<file path="config.mk">
export PLATFORM = asap7
export DESIGN_NAME = instruction_loader
export DESIGN_NICKNAME = d
export VERILOG_FILES = /design/src/rtl/instruction_loader_pkg.sv /design/src/rtl/instruction_loader_byte_packer.sv /design/src/rtl/instruction_loader.sv
export SDC_FILE = /design/constraint.sdc
export NUM_CORES = 1
export LEC_CHECK = 0
export BUFFER_PORTS_ARGS = -buffer_cell BUFx2_ASAP7_75t_R
export CORE_MARGIN = 1
export CORE_UTILIZATION = 59
export CORNER = BC
export CTS_BUF_LIST = BUFx4_ASAP7_75t_R BUFx8_ASAP7_75t_R BUFx16f_ASAP7_75t_R
export DETAILED_ROUTE_END_ITERATION = 12
export HOLD_SLACK_MARGIN = 8.0
export PLACE_DENSITY = 0.84
export SETUP_SLACK_MARGIN = 15.0
export SLEW_MARGIN = 15
export SYNTH_ARGS = -nofsm -noshare
export SYNTH_HDL_FRONTEND = slang
export SYNTH_HIERARCHICAL = 1
export SYNTH_MINIMUM_KEEP_SIZE = 0
export SYNTH_SLANG_ARGS = --single-unit
</file>
<file path="constraint.sdc">
# times in ps, capacitances in fF
create_clock -name clock -period 418 [get_ports clock]
set_input_delay 20.9 -clock clock [delete_from_list [all_inputs] [get_ports clock]]
set_output_delay 20.9 -clock clock [all_outputs]
set_load 0.5 [all_outputs]
</file>
<file path="src/rtl/instruction_loader_pkg.sv">
// Shared definitions for the instruction-store write path: loader FSM states,
// store geometry and the big-endian byte-lane mapping used by loader and memory.
package instruction_loader_pkg;

    localparam int WORD_BYTES        = 4;
    localparam int DEFAULT_MEM_BYTES = 512;

    typedef enum logic [1:0] {
        IDLE    = 2'd0,
        COLLECT = 2'd1,
        WRITE   = 2'd2,
        FINISH  = 2'd3
    } state_t;

    // Byte at address offset 0 lives in word bits [31:24], offset 3 in [7:0].
    function automatic logic [7:0] lane_byte(input logic [31:0] word, input logic [1:0] offset);
        return word[8*(WORD_BYTES-1-int'(offset)) +: 8];
    endfunction

endpackage

</file>
<file path="src/rtl/instruction_loader_byte_packer.sv">
// Assembles four stream bytes MSB-first into one instruction word and flags
// the accept that completes it.
module byte_packer
    import instruction_loader_pkg::*;
(
    input  logic        clk,
    input  logic        rst_n,
    input  logic        clear,
    input  logic        accept,
    input  logic [7:0]  data,
    output logic [31:0] word,
    output logic        complete
);

    logic [1:0] index;

    assign complete = accept && (index == 2'(WORD_BYTES - 1));

    always_ff @(posedge clk or negedge rst_n) begin
        if (!rst_n) begin
            word  <= '0;
            index <= '0;
        end else if (clear) begin
            index <= '0;
        end else if (accept) begin
            word  <= {word[23:0], data};
            index <= index + 2'd1;
        end
    end

endmodule

</file>
<file path="src/rtl/instruction_loader.sv">
// Byte-stream loader for the instruction store: packs bytes into big-endian words,
// writes them one per instruction and stalls the CPU for the whole session.
module instruction_loader
    import instruction_loader_pkg::*;
#(
    parameter int MEM_BYTES  = DEFAULT_MEM_BYTES,
    parameter int ADDR_WIDTH = 32
) (
    input  logic                  clock,
    input  logic                  resetN,
    input  logic                  start,
    input  logic [ADDR_WIDTH-1:0] startAddress,
    input  logic [15:0]           wordCount,
    input  logic                  abort,
    input  logic [7:0]            byteIn,
    input  logic                  byteValid,
    output logic                  byteReady,
    output logic                  memWriteEnable,
    output logic [ADDR_WIDTH-1:0] memWriteAddress,
    output logic [31:0]           memWriteData,
    output logic                  cpuStall,
    output logic                  done,
    output logic                  error,
    output logic [7:0]            checksum
);

    localparam int SUM_W = ADDR_WIDTH + 2;

    state_t                state;
    logic [15:0]           remaining;
    logic [ADDR_WIDTH-1:0] start_aligned;
    logic [SUM_W-1:0]      end_addr;
    logic                  over_range;
    logic                  accept;
    logic                  word_done;
    logic                  pack_clear;

    // Two guard bits keep the end address from wrapping before the compare.
    assign start_aligned = {startAddress[ADDR_WIDTH-1:2], 2'b00};
    assign end_addr      = {2'b00, start_aligned} + {{(SUM_W-18){1'b0}}, wordCount, 2'b00};
    assign over_range    = end_addr > SUM_W'(MEM_BYTES);

    // Abort must win over a same-cycle accept or write, so it masks both strobes.
    assign byteReady      = (state == COLLECT) && !abort;
    assign memWriteEnable = (state == WRITE) && !abort;
    assign cpuStall       = (state != IDLE);
    assign accept         = byteValid && byteReady;
    assign pack_clear     = ((state == IDLE) && start) || (state == WRITE);

    byte_packer u_packer (
        .clk      (clock),
        .rst_n    (resetN),
        .clear    (pack_clear),
        .accept   (accept),
        .data     (byteIn),
        .word     (memWriteData),
        .complete (word_done)
    );

    always_ff @(posedge clock or negedge resetN) begin
        if (!resetN) begin
            state           <= IDLE;
            remaining       <= '0;
            memWriteAddress <= '0;
            checksum        <= '0;
            done            <= 1'b0;
            error           <= 1'b0;
        end else begin
            done <= 1'b0;
            case (state)
                IDLE: begin
                    if (start) begin
                        if (over_range) begin
                            error <= 1'b1;
                            done  <= 1'b1;
                        end else begin
                            error           <= 1'b0;
                            checksum        <= '0;
                            memWriteAddress <= start_aligned;
                            remaining       <= wordCount;
                            if (wordCount == 16'd0) begin
                                state <= FINISH;
                                done  <= 1'b1;
                            end else begin
                                state <= COLLECT;
                            end
                        end
                    end
                end
                COLLECT: begin
                    if (abort) begin
                        state <= FINISH;
                        done  <= 1'b1;
                    end else if (accept) begin
                        checksum <= checksum + byteIn;
                        if (word_done) state <= WRITE;
                    end
                end
                WRITE: begin
                    if (abort) begin
                        state <= FINISH;
                        done  <= 1'b1;
                    end else begin
                        memWriteAddress <= memWriteAddress + ADDR_WIDTH'(WORD_BYTES);
                        remaining       <= remaining - 16'd1;
                        if (remaining == 16'd1) begin
                            state <= FINISH;
                            done  <= 1'b1;
                        end else begin
                            state <= COLLECT;
                        end
                    end
                end
                FINISH:  state <= IDLE;
                default: state <= IDLE;
            endcase
        end
    end

endmodule

</file>
* After elaboration in Yosys (flattened, before gate mapping)
Cells that the tools add are included.
** Cells by class
- Eq/ne operators :: 12
- Mux-type cells :: 32
- $lt $le $gt $ge :: 1
- Add/subtract/negate cells :: 5
- Reduce and logical (&&, ||, !) cells :: 18
- Bitwise logic cells :: 1
** Operators by type and width (count)
- 32-bit 2-to-1 mux :: 3
- 32-bit one-hot mux with 2 select lines :: 1
- 16-bit 2-to-1 mux :: 3
- 32-bit by 18-bit adder with 33-bit output :: 1
- 33-bit by 10-bit > comparator with 1-bit output (second input constant) :: 1
- 32-bit by 3-bit adder with 32-bit output (second input constant) :: 1
- 8-bit 2-to-1 mux :: 4
- 16-bit one-hot mux with 2 select lines :: 1
- 2-bit 2-to-1 mux :: 10
- 16-bit by 1-bit == test with 1-bit output (second input constant) :: 1
- 16-bit zero test :: 1
- 8-bit one-hot mux with 2 select lines :: 1
- 16-bit by 1-bit subtractor with 16-bit output (second input constant) :: 1
- 8-bit adder :: 1
- 2-bit inequality test (second input constant) :: 4
- 2-bit one-hot mux with 4 select lines :: 1
- 4-bit AND reduction :: 2
- 2-bit nonzero test :: 4
- 1-bit 2-to-1 mux :: 7
- 2-bit == test (second input constant) :: 3
- 3-bit by 2-bit inequality test with 1-bit output (second input constant) :: 2
- 1-bit logical AND :: 5
- 5-bit AND reduction :: 1
- 2-bit AND reduction :: 2
- other kinds (8) :: 8
** Storage, ports and cells
- Logic and storage cells :: 77
- Flip-flop bits (word level) :: 94
- Output and inout bits :: 77
- Bits of input ports :: 61

* Longest topological paths before layout
Gate-level depths: netlist (run 1).
- Depth after elaboration :: 8
- Gate-level depth with buffers :: 14
- Mapped depth without buffers :: 14

* Cells and area by module
Netlist (run 1), hierarchy kept.
** Modules (own cells, without submodules)
- instruction_loader :: cells each 720, area an instance 90.294 µm², times used 1, seq. area each 21.987 µm²
- byte_packer :: cells each 150, area an instance 22.570 µm², times used 1, seq. area each 12.889 µm²

* Worst setup path before layout (run 1)
No wires, ideal clock.
- Kind :: flip-flop to flip-flop
- Start point :: register memWriteAddress[2]
- End point :: register memWriteAddress[31]
- Buffers on the path :: 1
- Path slack :: 58.1 ps
- Library setup time :: 14.6 ps
- Clock period less this slack :: 359.9 ps
- Arrival time :: 345.2 ps
- Cell stages (with the launch flop) :: 12
- Cell sequence :: DFFASRHQNx1 > OR4x1 > OR4x1 > OR4x1 > OR5x1 > BUFx3 > OR5x1 > OR3x1 > NOR2x1 > AO21x1 > OA211x2 > OA22x2
** Between the ends
- Longest elaborated chain between the ends :: 3
** RTL lines
- from (decl) :: RTL line instruction_loader.sv:19 : output logic [ADDR_WIDTH-1:0] memWriteAddress,
- from (signal assigned) :: RTL line instruction_loader.sv:79 : memWriteAddress <= start_aligned;
- from (signal assigned) :: RTL line instruction_loader.sv:104 : memWriteAddress <= memWriteAddress + ADDR_WIDTH'(WORD_BYTES);
- 32-bit by 3-bit adder with 32-bit output :: RTL line instruction_loader.sv:104
- 32-bit 2-to-1 mux :: RTL line instruction_loader.sv:100 : if (abort) begin
- 32-bit one-hot mux with 2 select lines :: RTL line instruction_loader.sv:70 : case (state)
Every way passes these cells. The select of a mux whose other input is x is not followed.
A chain may end at the register's enable or synchronous reset.

* Worst setup path in the final report (run 1)
Same ends and word-level chain as after synthesis.

==> qor_table.md, run 1 <==
| Metric | Reported | Unit |
| --- | --- | --- |
| Estimated wirelength of the detail-placed design | 1995 | microns |
| CTS tree | built | - |
| Final setup violation count | 0 | - |
| Gates resized, CTS repair | 0 | - |
| Final period util | 0.8995 | - |
| Critical path type | flop to flop | - |
| Setup slack after placement | 38.21 | ps |
| CP arrival | 414 | ps |
| Sink Count | 92 | - |
| #FFs+latches synth | 92 | - |
| Cells after synthesis | 870 | - |
| First-pass GRT wire length | 4276 | microns |
| Top-level port count | 138 | - |
| Core region area | 185.9 | sq um |
| Minimum setup slack among reg-to-reg paths | 42 | ps |
| Via density per instance | 7.929 | - |
| Post-synthesis area per instance | 0.1297 | sq um |
| GP Congestion | 0.6097 | - |
| Overflow after GRT | 0 | - |
| Number of placement rows | 50 | - |
| Routed via count | 9769 | - |
| Result of the run | finished, final reports clean | - |
| Clock-pin transition on the worst setup and hold timing paths | 24 | ps |
| Routed wire per std cell | 2.203 | microns |
| Layout area overhead | 17.79 | % |
| Area share of the largest cell type after synthesis | 0.3090 | - |
| Fraction of final layout cells sized beyond drive strength 1 | 0.3772 | - |
| Antenna violation net count after detailed routing | 0 | - |
| Total number of yosys warnings | 33 | - |
| Maximum buffer depth of the clock tree | 2 | - |
| Pins over their slew limit | 0 | - |
| Total negative slack | 0 | ps |
| Input/output buffers | 133 | - |
| Pin count of the biggest net entering global routing | 68 | - |
| Htree depth | 3 | - |
| Slew at the pin closest to its max-slew limit | 166.2 | ps |
| Unrepaired setup endpoints after global routing | false | - |
| Post-DP Area | 125.9 | sq um |
| Amount of wire on M3 after detailed routing | 1332 | microns |
| Detailed-routing iteration count for the pre-antenna-repair pass | 4 | - |
| Non-filler cells in the finished layout | 1232 | - |
| Main area contributors after synthesis | DFFASRHQNx1, AO21x1, OA21x2, INVx1, AND3x1 | - |
| Hold Vio Cnt, Final | 0 | - |
| Highest achievable clock rate | 2660 | MHz |
| Worst IR drop on VDD | 2.499 | mV |
| Drt drc | 0 | - |
| Power density cells | 4859 | nW/um^2 |
| Hold buffer count at CTS | 63 | - |
| Total setup buffers inserted after CTS | 0 | - |
| Die area | 250.6 | sq um |
| Worst-case headroom to the max-slew limit | 0.4806 | - |
| Worst-skew pair later-pin latency | 51 | ps |
| Proportion of register bits with asynchronous set or reset after synthesis | 1.000 | - |
| Hold slack final | 9.927 | ps |
| Horizontal die dimension | 15.83 | microns |
| Proportion of synthesized chip area in sequential cells | 0.3090 | - |
| Largest driver fanout on the critical path | 6 | - |
| Initial drt markers | 307 | - |
| Predominant post-synthesis flop cell | DFFASRHQNx1 | - |
| CTS buffer count | 9 | - |
| Clock Skews | 3.706 | ps |
| Final routed wirelength across all metal layers | 2714 | microns |
| Post-layout instance area | 132.9 | sq um |
| Startpoint Class | flop | - |
| Vertical die dimension | 15.83 | microns |
| # diodes | 0 | - |
| Global-route total usage across every layer | 0.1310 | - |
| CP Capture Type | flop | - |
| Type of the tightest min-delay check | input port to flop | - |
| Number of violations of the max-capacitance limit | 0 | - |
| Distinct cell type count after synthesis | 47 | - |
| Leak Pwr | 0.07612 | uW |
| Starting Density | 0.6071 | - |
| Uppermost metal layer occupied by signal nets | M5 | - |
| M2 wire length | 902 | microns |
| Number of instances in the placed design | 1151 | - |
| Cell chosen for the clock root | BUFx4 | - |
| Wire length on M4 | 383 | microns |
| Dominant cell type by area after synthesis | DFFASRHQNx1 | - |
| Net count reported at finish | 1194 | - |
| Vias in the first global route | 8671 | - |
| Minimum setup slack in the final design | 42.03 | ps |
| Tmin final | 376.0 | ps |
| Endpoint required time on the critical path | 456 | ps |
| Mapped cell area | 112.9 | sq um |
==> kinds of logic after synthesis <==
group | count (synthesis) | share of synthesized area
compound gates | 301 | 0.3153
xor+xnor | 35 | 0.04986
fa+ha+maj | 15 | 0.02132
buf+inv | 176 | 0.09043
flops | 92 | 0.3090
other cells | 3 | 0.001163
simple gates | 248 | 0.2129
==> metrics by stage <==
step	total power, uW	util
2_1_floorplan	386.9	-
3_5_place_dp	433.8	0.6772
5_1_grt	663.1	0.7151
4_1_cts	643.8	0.7144
3_3_place_gp	431.9	0.6772
6_report	645.9	0.7151
==> final cells by class <==
| class | instances | area, sq um |
|---|---|---|
| clock buffer | 10 | 1.021 |
| fill | 995 | 52.95 |
| multi-input combinational | 599 | 67.65 |
| sequential | 92 | 34.88 |
| tie | 94 | 4.112 |
| tap | 100 | 2.916 |
| timing repair buffer | 209 | 15.69 |
| inverter | 122 | 5.380 |
| clock inverter | 6 | 1.298 |
==> worst max-delay path, stage by stage (launching register included) <==
cell	delay [ps]
DFFASRHQNx1	59
OR4x1	42
OR4x1	42
OR4x1	41
OR5x1	38
OR5x1	43
OR3x1	31
NOR2x1	9
AO21x1	14
OA211x2	22
OA22x2	18
==> layer usage <==
layer	up-vias	GRT usage
M1	3543	-
M2	5274	0.3071
M3	847	0.2698
M4	105	0.03101
M5	0	0.02925
M6	0	0
M7	-	0
==> synthesized netlist by cell type, types with 6 or more instances <==
| master | count |
|---|---|
| OR3x1 | 33 |
| INVx1 | 121 |
| AOI221x1 | 10 |
| OR5x1 | 10 |
| AOI211x1 | 9 |
| AND5x1 | 6 |
| DFFASRHQNx1 | 92 |
| MAJx2 | 9 |
| BUFx6f | 8 |
| NAND3x1 | 9 |
| BUFx2 | 33 |
| XOR2x2 | 19 |
| AO32x1 | 8 |
| XNOR2x2 | 15 |
| OA21x2 | 56 |
| AND3x1 | 44 |
| OR2x2 | 18 |
| OA211x2 | 19 |
| AND4x1 | 28 |
| NOR3x1 | 6 |
| NOR2x1 | 18 |
| AO21x2 | 6 |
| AO21x1 | 84 |
| AOI21x1 | 18 |
| NAND2x1 | 13 |
| AO22x1 | 13 |
| BUFx3 | 9 |
| AO221x1 | 21 |
| OAI22x1 | 17 |
| OR4x1 | 18 |
| OA22x2 | 6 |
| FAx1 | 6 |
| OAI21x1 | 21 |
| AND2x2 | 42 |
==> cell usage in the layout, fill, tap and decap left out, types with 8 or more instances in the layout <==
master and count:
AND2x2 42, AND3x1 44, AND4x1 28, AO21x1 84, AO221x1 21, AO22x1 13, AO32x1 8, AOI211x1 9
AOI21x1 18, AOI221x1 10, BUFx2 198, BUFx4 10, DFFASRHQNx1 92, INVx1 121, MAJx2 9, NAND2x1 13
NAND3x1 9, NOR2x1 18, OA211x2 19, OA21x2 56, OAI21x1 21, OAI22x1 17, OR2x2 18, OR3x1 33
OR4x1 18, OR5x1 10, TIEHIx1 92, XNOR2x2 15, XOR2x2 19
==> registers in the layout, indices dropped and copies added, names as in the netlist <==
register / count
error: 1
remaining: 16
done: 1
state: 2
memWriteAddress: 30
u_packer/index: 2
checksum: 8
u_packer/word: 32
==> report_power, final <==
group	leakage [uW]	switching (uW)	internal, uW	total [uW]
combinational	0.0647	112	102	214
clock	0.00130	133	71.2	204
sequential	0.0101	1.85	226	227
total	0.0761	247	399	646
==> final timing paths <==
kind                                     from  depth (start not counted)             endpoint
min reg2reg                     remaining[10]                          1        remaining[10]
max                        memWriteAddress[2]                         10  memWriteAddress[31]
min in group asynchronous              resetN                          4    u_packer/word[29]
min                          startAddress[22]                          5  memWriteAddress[22]
max in group asynchronous              resetN                          4          checksum[1]
max reg2reg                memWriteAddress[2]                         10  memWriteAddress[31]
Note: power is estimated with default switching activity, not from simulation.
==> run 2, diff against run 1 <==
--- a/config.mk
+++ b/config.mk
@@ -5,14 +5,15 @@
 export SDC_FILE = /design/constraint.sdc
 export NUM_CORES = 1
 export LEC_CHECK = 0
+export ABC_AREA = 1
 export BUFFER_PORTS_ARGS = -buffer_cell BUFx2_ASAP7_75t_R
 export CORE_MARGIN = 1
-export CORE_UTILIZATION = 59
+export CORE_UTILIZATION = 57
 export CORNER = BC
 export CTS_BUF_LIST = BUFx4_ASAP7_75t_R BUFx8_ASAP7_75t_R BUFx16f_ASAP7_75t_R
 export DETAILED_ROUTE_END_ITERATION = 12
 export HOLD_SLACK_MARGIN = 8.0
-export PLACE_DENSITY = 0.84
+export PLACE_DENSITY = 0.8
 export SETUP_SLACK_MARGIN = 15.0
 export SLEW_MARGIN = 15
 export SYNTH_ARGS = -nofsm -noshare
==> run 2 against run 1 <==
  * Global-route usage fell by 1.9 points
  * Via count down 0.35%
  * Register-to-register slack gained 41 ps
  * Flip-flop and latch count stayed put
  * Sequential power rose to 2.6 times the previous value
  * Non-clock buffer count fell by 25
  * Sequential share of layout area is 4.1 points lower
  * Die area up 24%
  * Worst hold slack got worse by 6.6 ps
  * Critical path depth is 2 higher
  * Core utilization fell by 5.6 points
  * Cell area increased by 19%
  * Critical path type unchanged
==> qor_table.md, run 2 <==
| Metric | Reported | Unit |
| --- | --- | --- |
| Estimated wirelength of the detail-placed design | 2151 | microns |
| Largest registers ranked by flip-flop count | u_packer/word: 32 flops, memWriteAddress: 30 flops, remaining: 16 flops | - |
| Initial drt markers | 110 | - |
| Final routed wirelength across all metal layers | 2797 | microns |
| CTS buffer count | 9 | - |
| Startpoint Class | flop | - |
| Fill cell instance count of the final layout | 1305 | - |
| Top post-synthesis cells by count | NAND2x1, INVx1, OAI21x1 | - |
| Hold slack final | 3.306 | ps |
| Proportion of register bits with asynchronous set or reset after synthesis | 1.000 | - |
| Proportion of synthesized chip area in sequential cells | 0.2507 | - |
| Pins over their slew limit | 0 | - |
| Routed wire per std cell | 1.934 | microns |
| Overflow after GRT | 0 | - |
| Net count reported at finish | 1394 | - |
| Largest driver fanout on the critical path | 6 | - |
| Crit path buffers/inverters | 0 | - |
| Commonest cells after routing, fill and taps aside | NAND2x1, BUFx2, INVx1, OAI21x1 | - |
| Type of the tightest min-delay check | input port to asynchronous set/reset pin | - |
| Pin count of the biggest net entering global routing | 56 | - |
| Core region area | 239.3 | sq um |
| Most common cell in the synthesized netlist | NAND2x1 | - |
| Fraction of final layout cells sized beyond drive strength 1 | 0.3041 | - |
| Main area contributors after synthesis | DFFASRHQNx1, NAND2x1, OAI21x1, NAND2x2, NAND3x2 | - |
| Cell chosen for the clock root | BUFx4 | - |
| Worst IR drop on VDD | 6.232 | mV |
| Register name with the most flops | u_packer/word | - |
| Logic depth of the worst setup path including buffers | 12 | - |
| Routed via count | 9735 | - |
| Layout area overhead | 13.46 | % |
| Horizontal die dimension | 17.62 | microns |
| M2 track demand over resource | 0.2659 | - |
| Starting Density | 0.5811 | - |
| Unrepaired setup endpoints after global routing | false | - |
| Result of the run | finished, final reports clean | - |
| Distinct cell type count after synthesis | 40 | - |
| Vertical die dimension | 17.62 | microns |
| Minimum setup slack in the final design | 83.33 | ps |
| GP Congestion | 0.5791 | - |
| Via density per instance | 6.732 | - |
| Highest achievable clock rate | 2988 | MHz |
| CP top delay family | simple AND/OR/NAND/NOR gates | - |
| Mapped cell area | 139.1 | sq um |
| Non-filler cells in the finished layout | 1446 | - |
| Final period util | 0.8006 | - |
| Number of instances in the placed design | 1391 | - |
| Die area | 310.5 | sq um |
| Power density cells | 13830 | nW/um^2 |
| Predominant post-synthesis flop cell | DFFASRHQNx1 | - |
| # diodes | 0 | - |
| Top-level port count | 138 | - |
| Worst-case headroom to the max-slew limit | 0.3350 | - |
| CP arrival | 374 | ps |
| Most common cell type on the critical path | NOR2x1 | - |
| Post-layout util | 0.6594 | - |
| Hold Vio Cnt, Final | 0 | - |
| Most crowded layer after global routing | M2 | - |
| Total negative slack | 0 | ps |
| Global-route total usage across every layer | 0.1121 | - |
| Gates resized, CTS repair | 0 | - |
| FF-to-FF path depth | 12 | - |
| Dominant cell type by area after synthesis | DFFASRHQNx1 | - |
| CP max stage delay | 54 | ps |
| Clock Skews | 5.204 | ps |
| Number of flip-flops under the largest register name | 32 | - |
| Sequence of cells on the critical path | NOR2x1 > AND2x2 > NAND2x1 > NOR2x1 > AND4x1 > NAND3x1 > NOR2x1 > NAND3x1 > XOR2x2 > AO21x1 > NAND3x2 > NAND2x2 | - |
| Drt drc | 0 | - |
| #FFs+latches synth | 92 | - |
| Leak Pwr | 0.08721 | uW |
| Final setup violation count | 0 | - |
| Antenna violation net count after detailed routing | 0 | - |
| Number of placement rows | 57 | - |
| Setup slack after placement | 68.32 | ps |
| CP Capture Type | flop | - |
| Cells after synthesis | 1089 | - |
| Tmin final | 334.7 | ps |
| Maximum buffer depth of the clock tree | 2 | - |
| CTS tree | built | - |
| Critical path type | flop to flop | - |
| Slew at the pin closest to its max-slew limit | 212.8 | ps |
| Cell type of the slowest stage on the worst timing path | DFFASRHQNx1 | - |
| Clock-pin transition on the worst setup and hold timing paths | 25 | ps |
| Worst-skew pair later-pin latency | 52 | ps |
| Htree depth | 3 | - |
| Input/output buffers | 133 | - |
| Global routing usage on M3 | 0.2327 | - |
| Number of violations of the max-capacitance limit | 0 | - |
| Detailed-routing iteration count for the pre-antenna-repair pass | 3 | - |
| Total number of yosys warnings | 33 | - |
| Area share of the largest cell type after synthesis | 0.2507 | - |
| Post-synthesis area per instance | 0.1277 | sq um |
| Global-route M4 utilization | 0.02173 | - |
| Total setup buffers inserted after CTS | 0 | - |
| First-pass GRT wire length | 4511 | microns |
| Endpoint required time on the critical path | 457 | ps |
| Vias in the first global route | 9223 | - |
| Most common library cell in the layout ignoring fill and taps | NAND2x1 | - |
| Sink Count | 92 | - |
run 2: layer usage:
layer,vias to the layer above,wire length [microns]
M1,3780,-
M2,5324,1005
M3,554,1405
M4,77,298
M5,0,88
M6,0,0
M7,-,0
run 2: layout make-up:
class / count / area, sq um / area share
Tap cell: 114 / 3.324 / 0.02106
Multi-Input combinational cell: 779 / 91.34 / 0.5788
Clock inverter: 7 / 1.881 / 0.01192
Sequential cell: 92 / 34.88 / 0.2210
Timing Repair Buffer: 184 / 13.94 / 0.08832
Inverter: 167 / 7.421 / 0.04703
Tie cell: 94 / 4.112 / 0.02605
Clock buffer: 9 / 0.9185 / 0.005820
run 2: cells by family (layout without fill, tap and decap cells):
kind of cell | after synthesis | count (layout) | share of synthesized area
AO/OA/AOI/OAI | 227 | 227 | 0.1806
XOR/XNOR | 56 | 56 | 0.06468
adder cells (fa/ha/maj) | 6 | 6 | 0.008805
buffers and inverters | 215 | 367 | 0.09203
flip-flops | 92 | 92 | 0.2507
other | 3 | 94 | 0.0009434
AND/OR/NAND/NOR | 490 | 490 | 0.4022
run 2: through the flow:
stage	cell area [sq um]	power, uW
floorplan	143.1	1767
global placement	152.2	1954
detailed placement	152.2	1969
CTS	157.8	2189
global route	157.8	2265
finish	157.8	2182
run 2: worst paths after layout:
| kind | from | to | slack, ps |
|---|---|---|---|
| setup / recovery | memWriteAddress[2] | memWriteAddress[26] | 83 |
| min in group clock | startAddress[23] | memWriteAddress[23] | 9 |
| setup reg to reg | memWriteAddress[2] | memWriteAddress[26] | 83 |
| hold / removal | resetN | memWriteAddress[5] | 3 |
| max in group asynchronous | resetN | memWriteAddress[31] | 309 |
| hold reg to reg | error | error | 39 |
run 2: repair_timing:
action                                  in CTS  in global routing
hold buffers                                39                  0
hold endpoints to repair                    35                  0
endpoints found under the setup margin       0                  0
run 2: worst register-to-register path, delay by kind of cell, from the launching register on:
family	cells	stage delay, ps
xor gates and xnor gates	1	32
DFF	1	54
AOI/OAI and AO/OA	1	18
and+or+nand+nor	10	217
run 2: where the power goes:
| part | internal (uW) | switching (uW) |
|---|---|---|
| registers | 484 | 114 |
| clock network | 70.4 | 145 |
| logic | 514 | 855 |
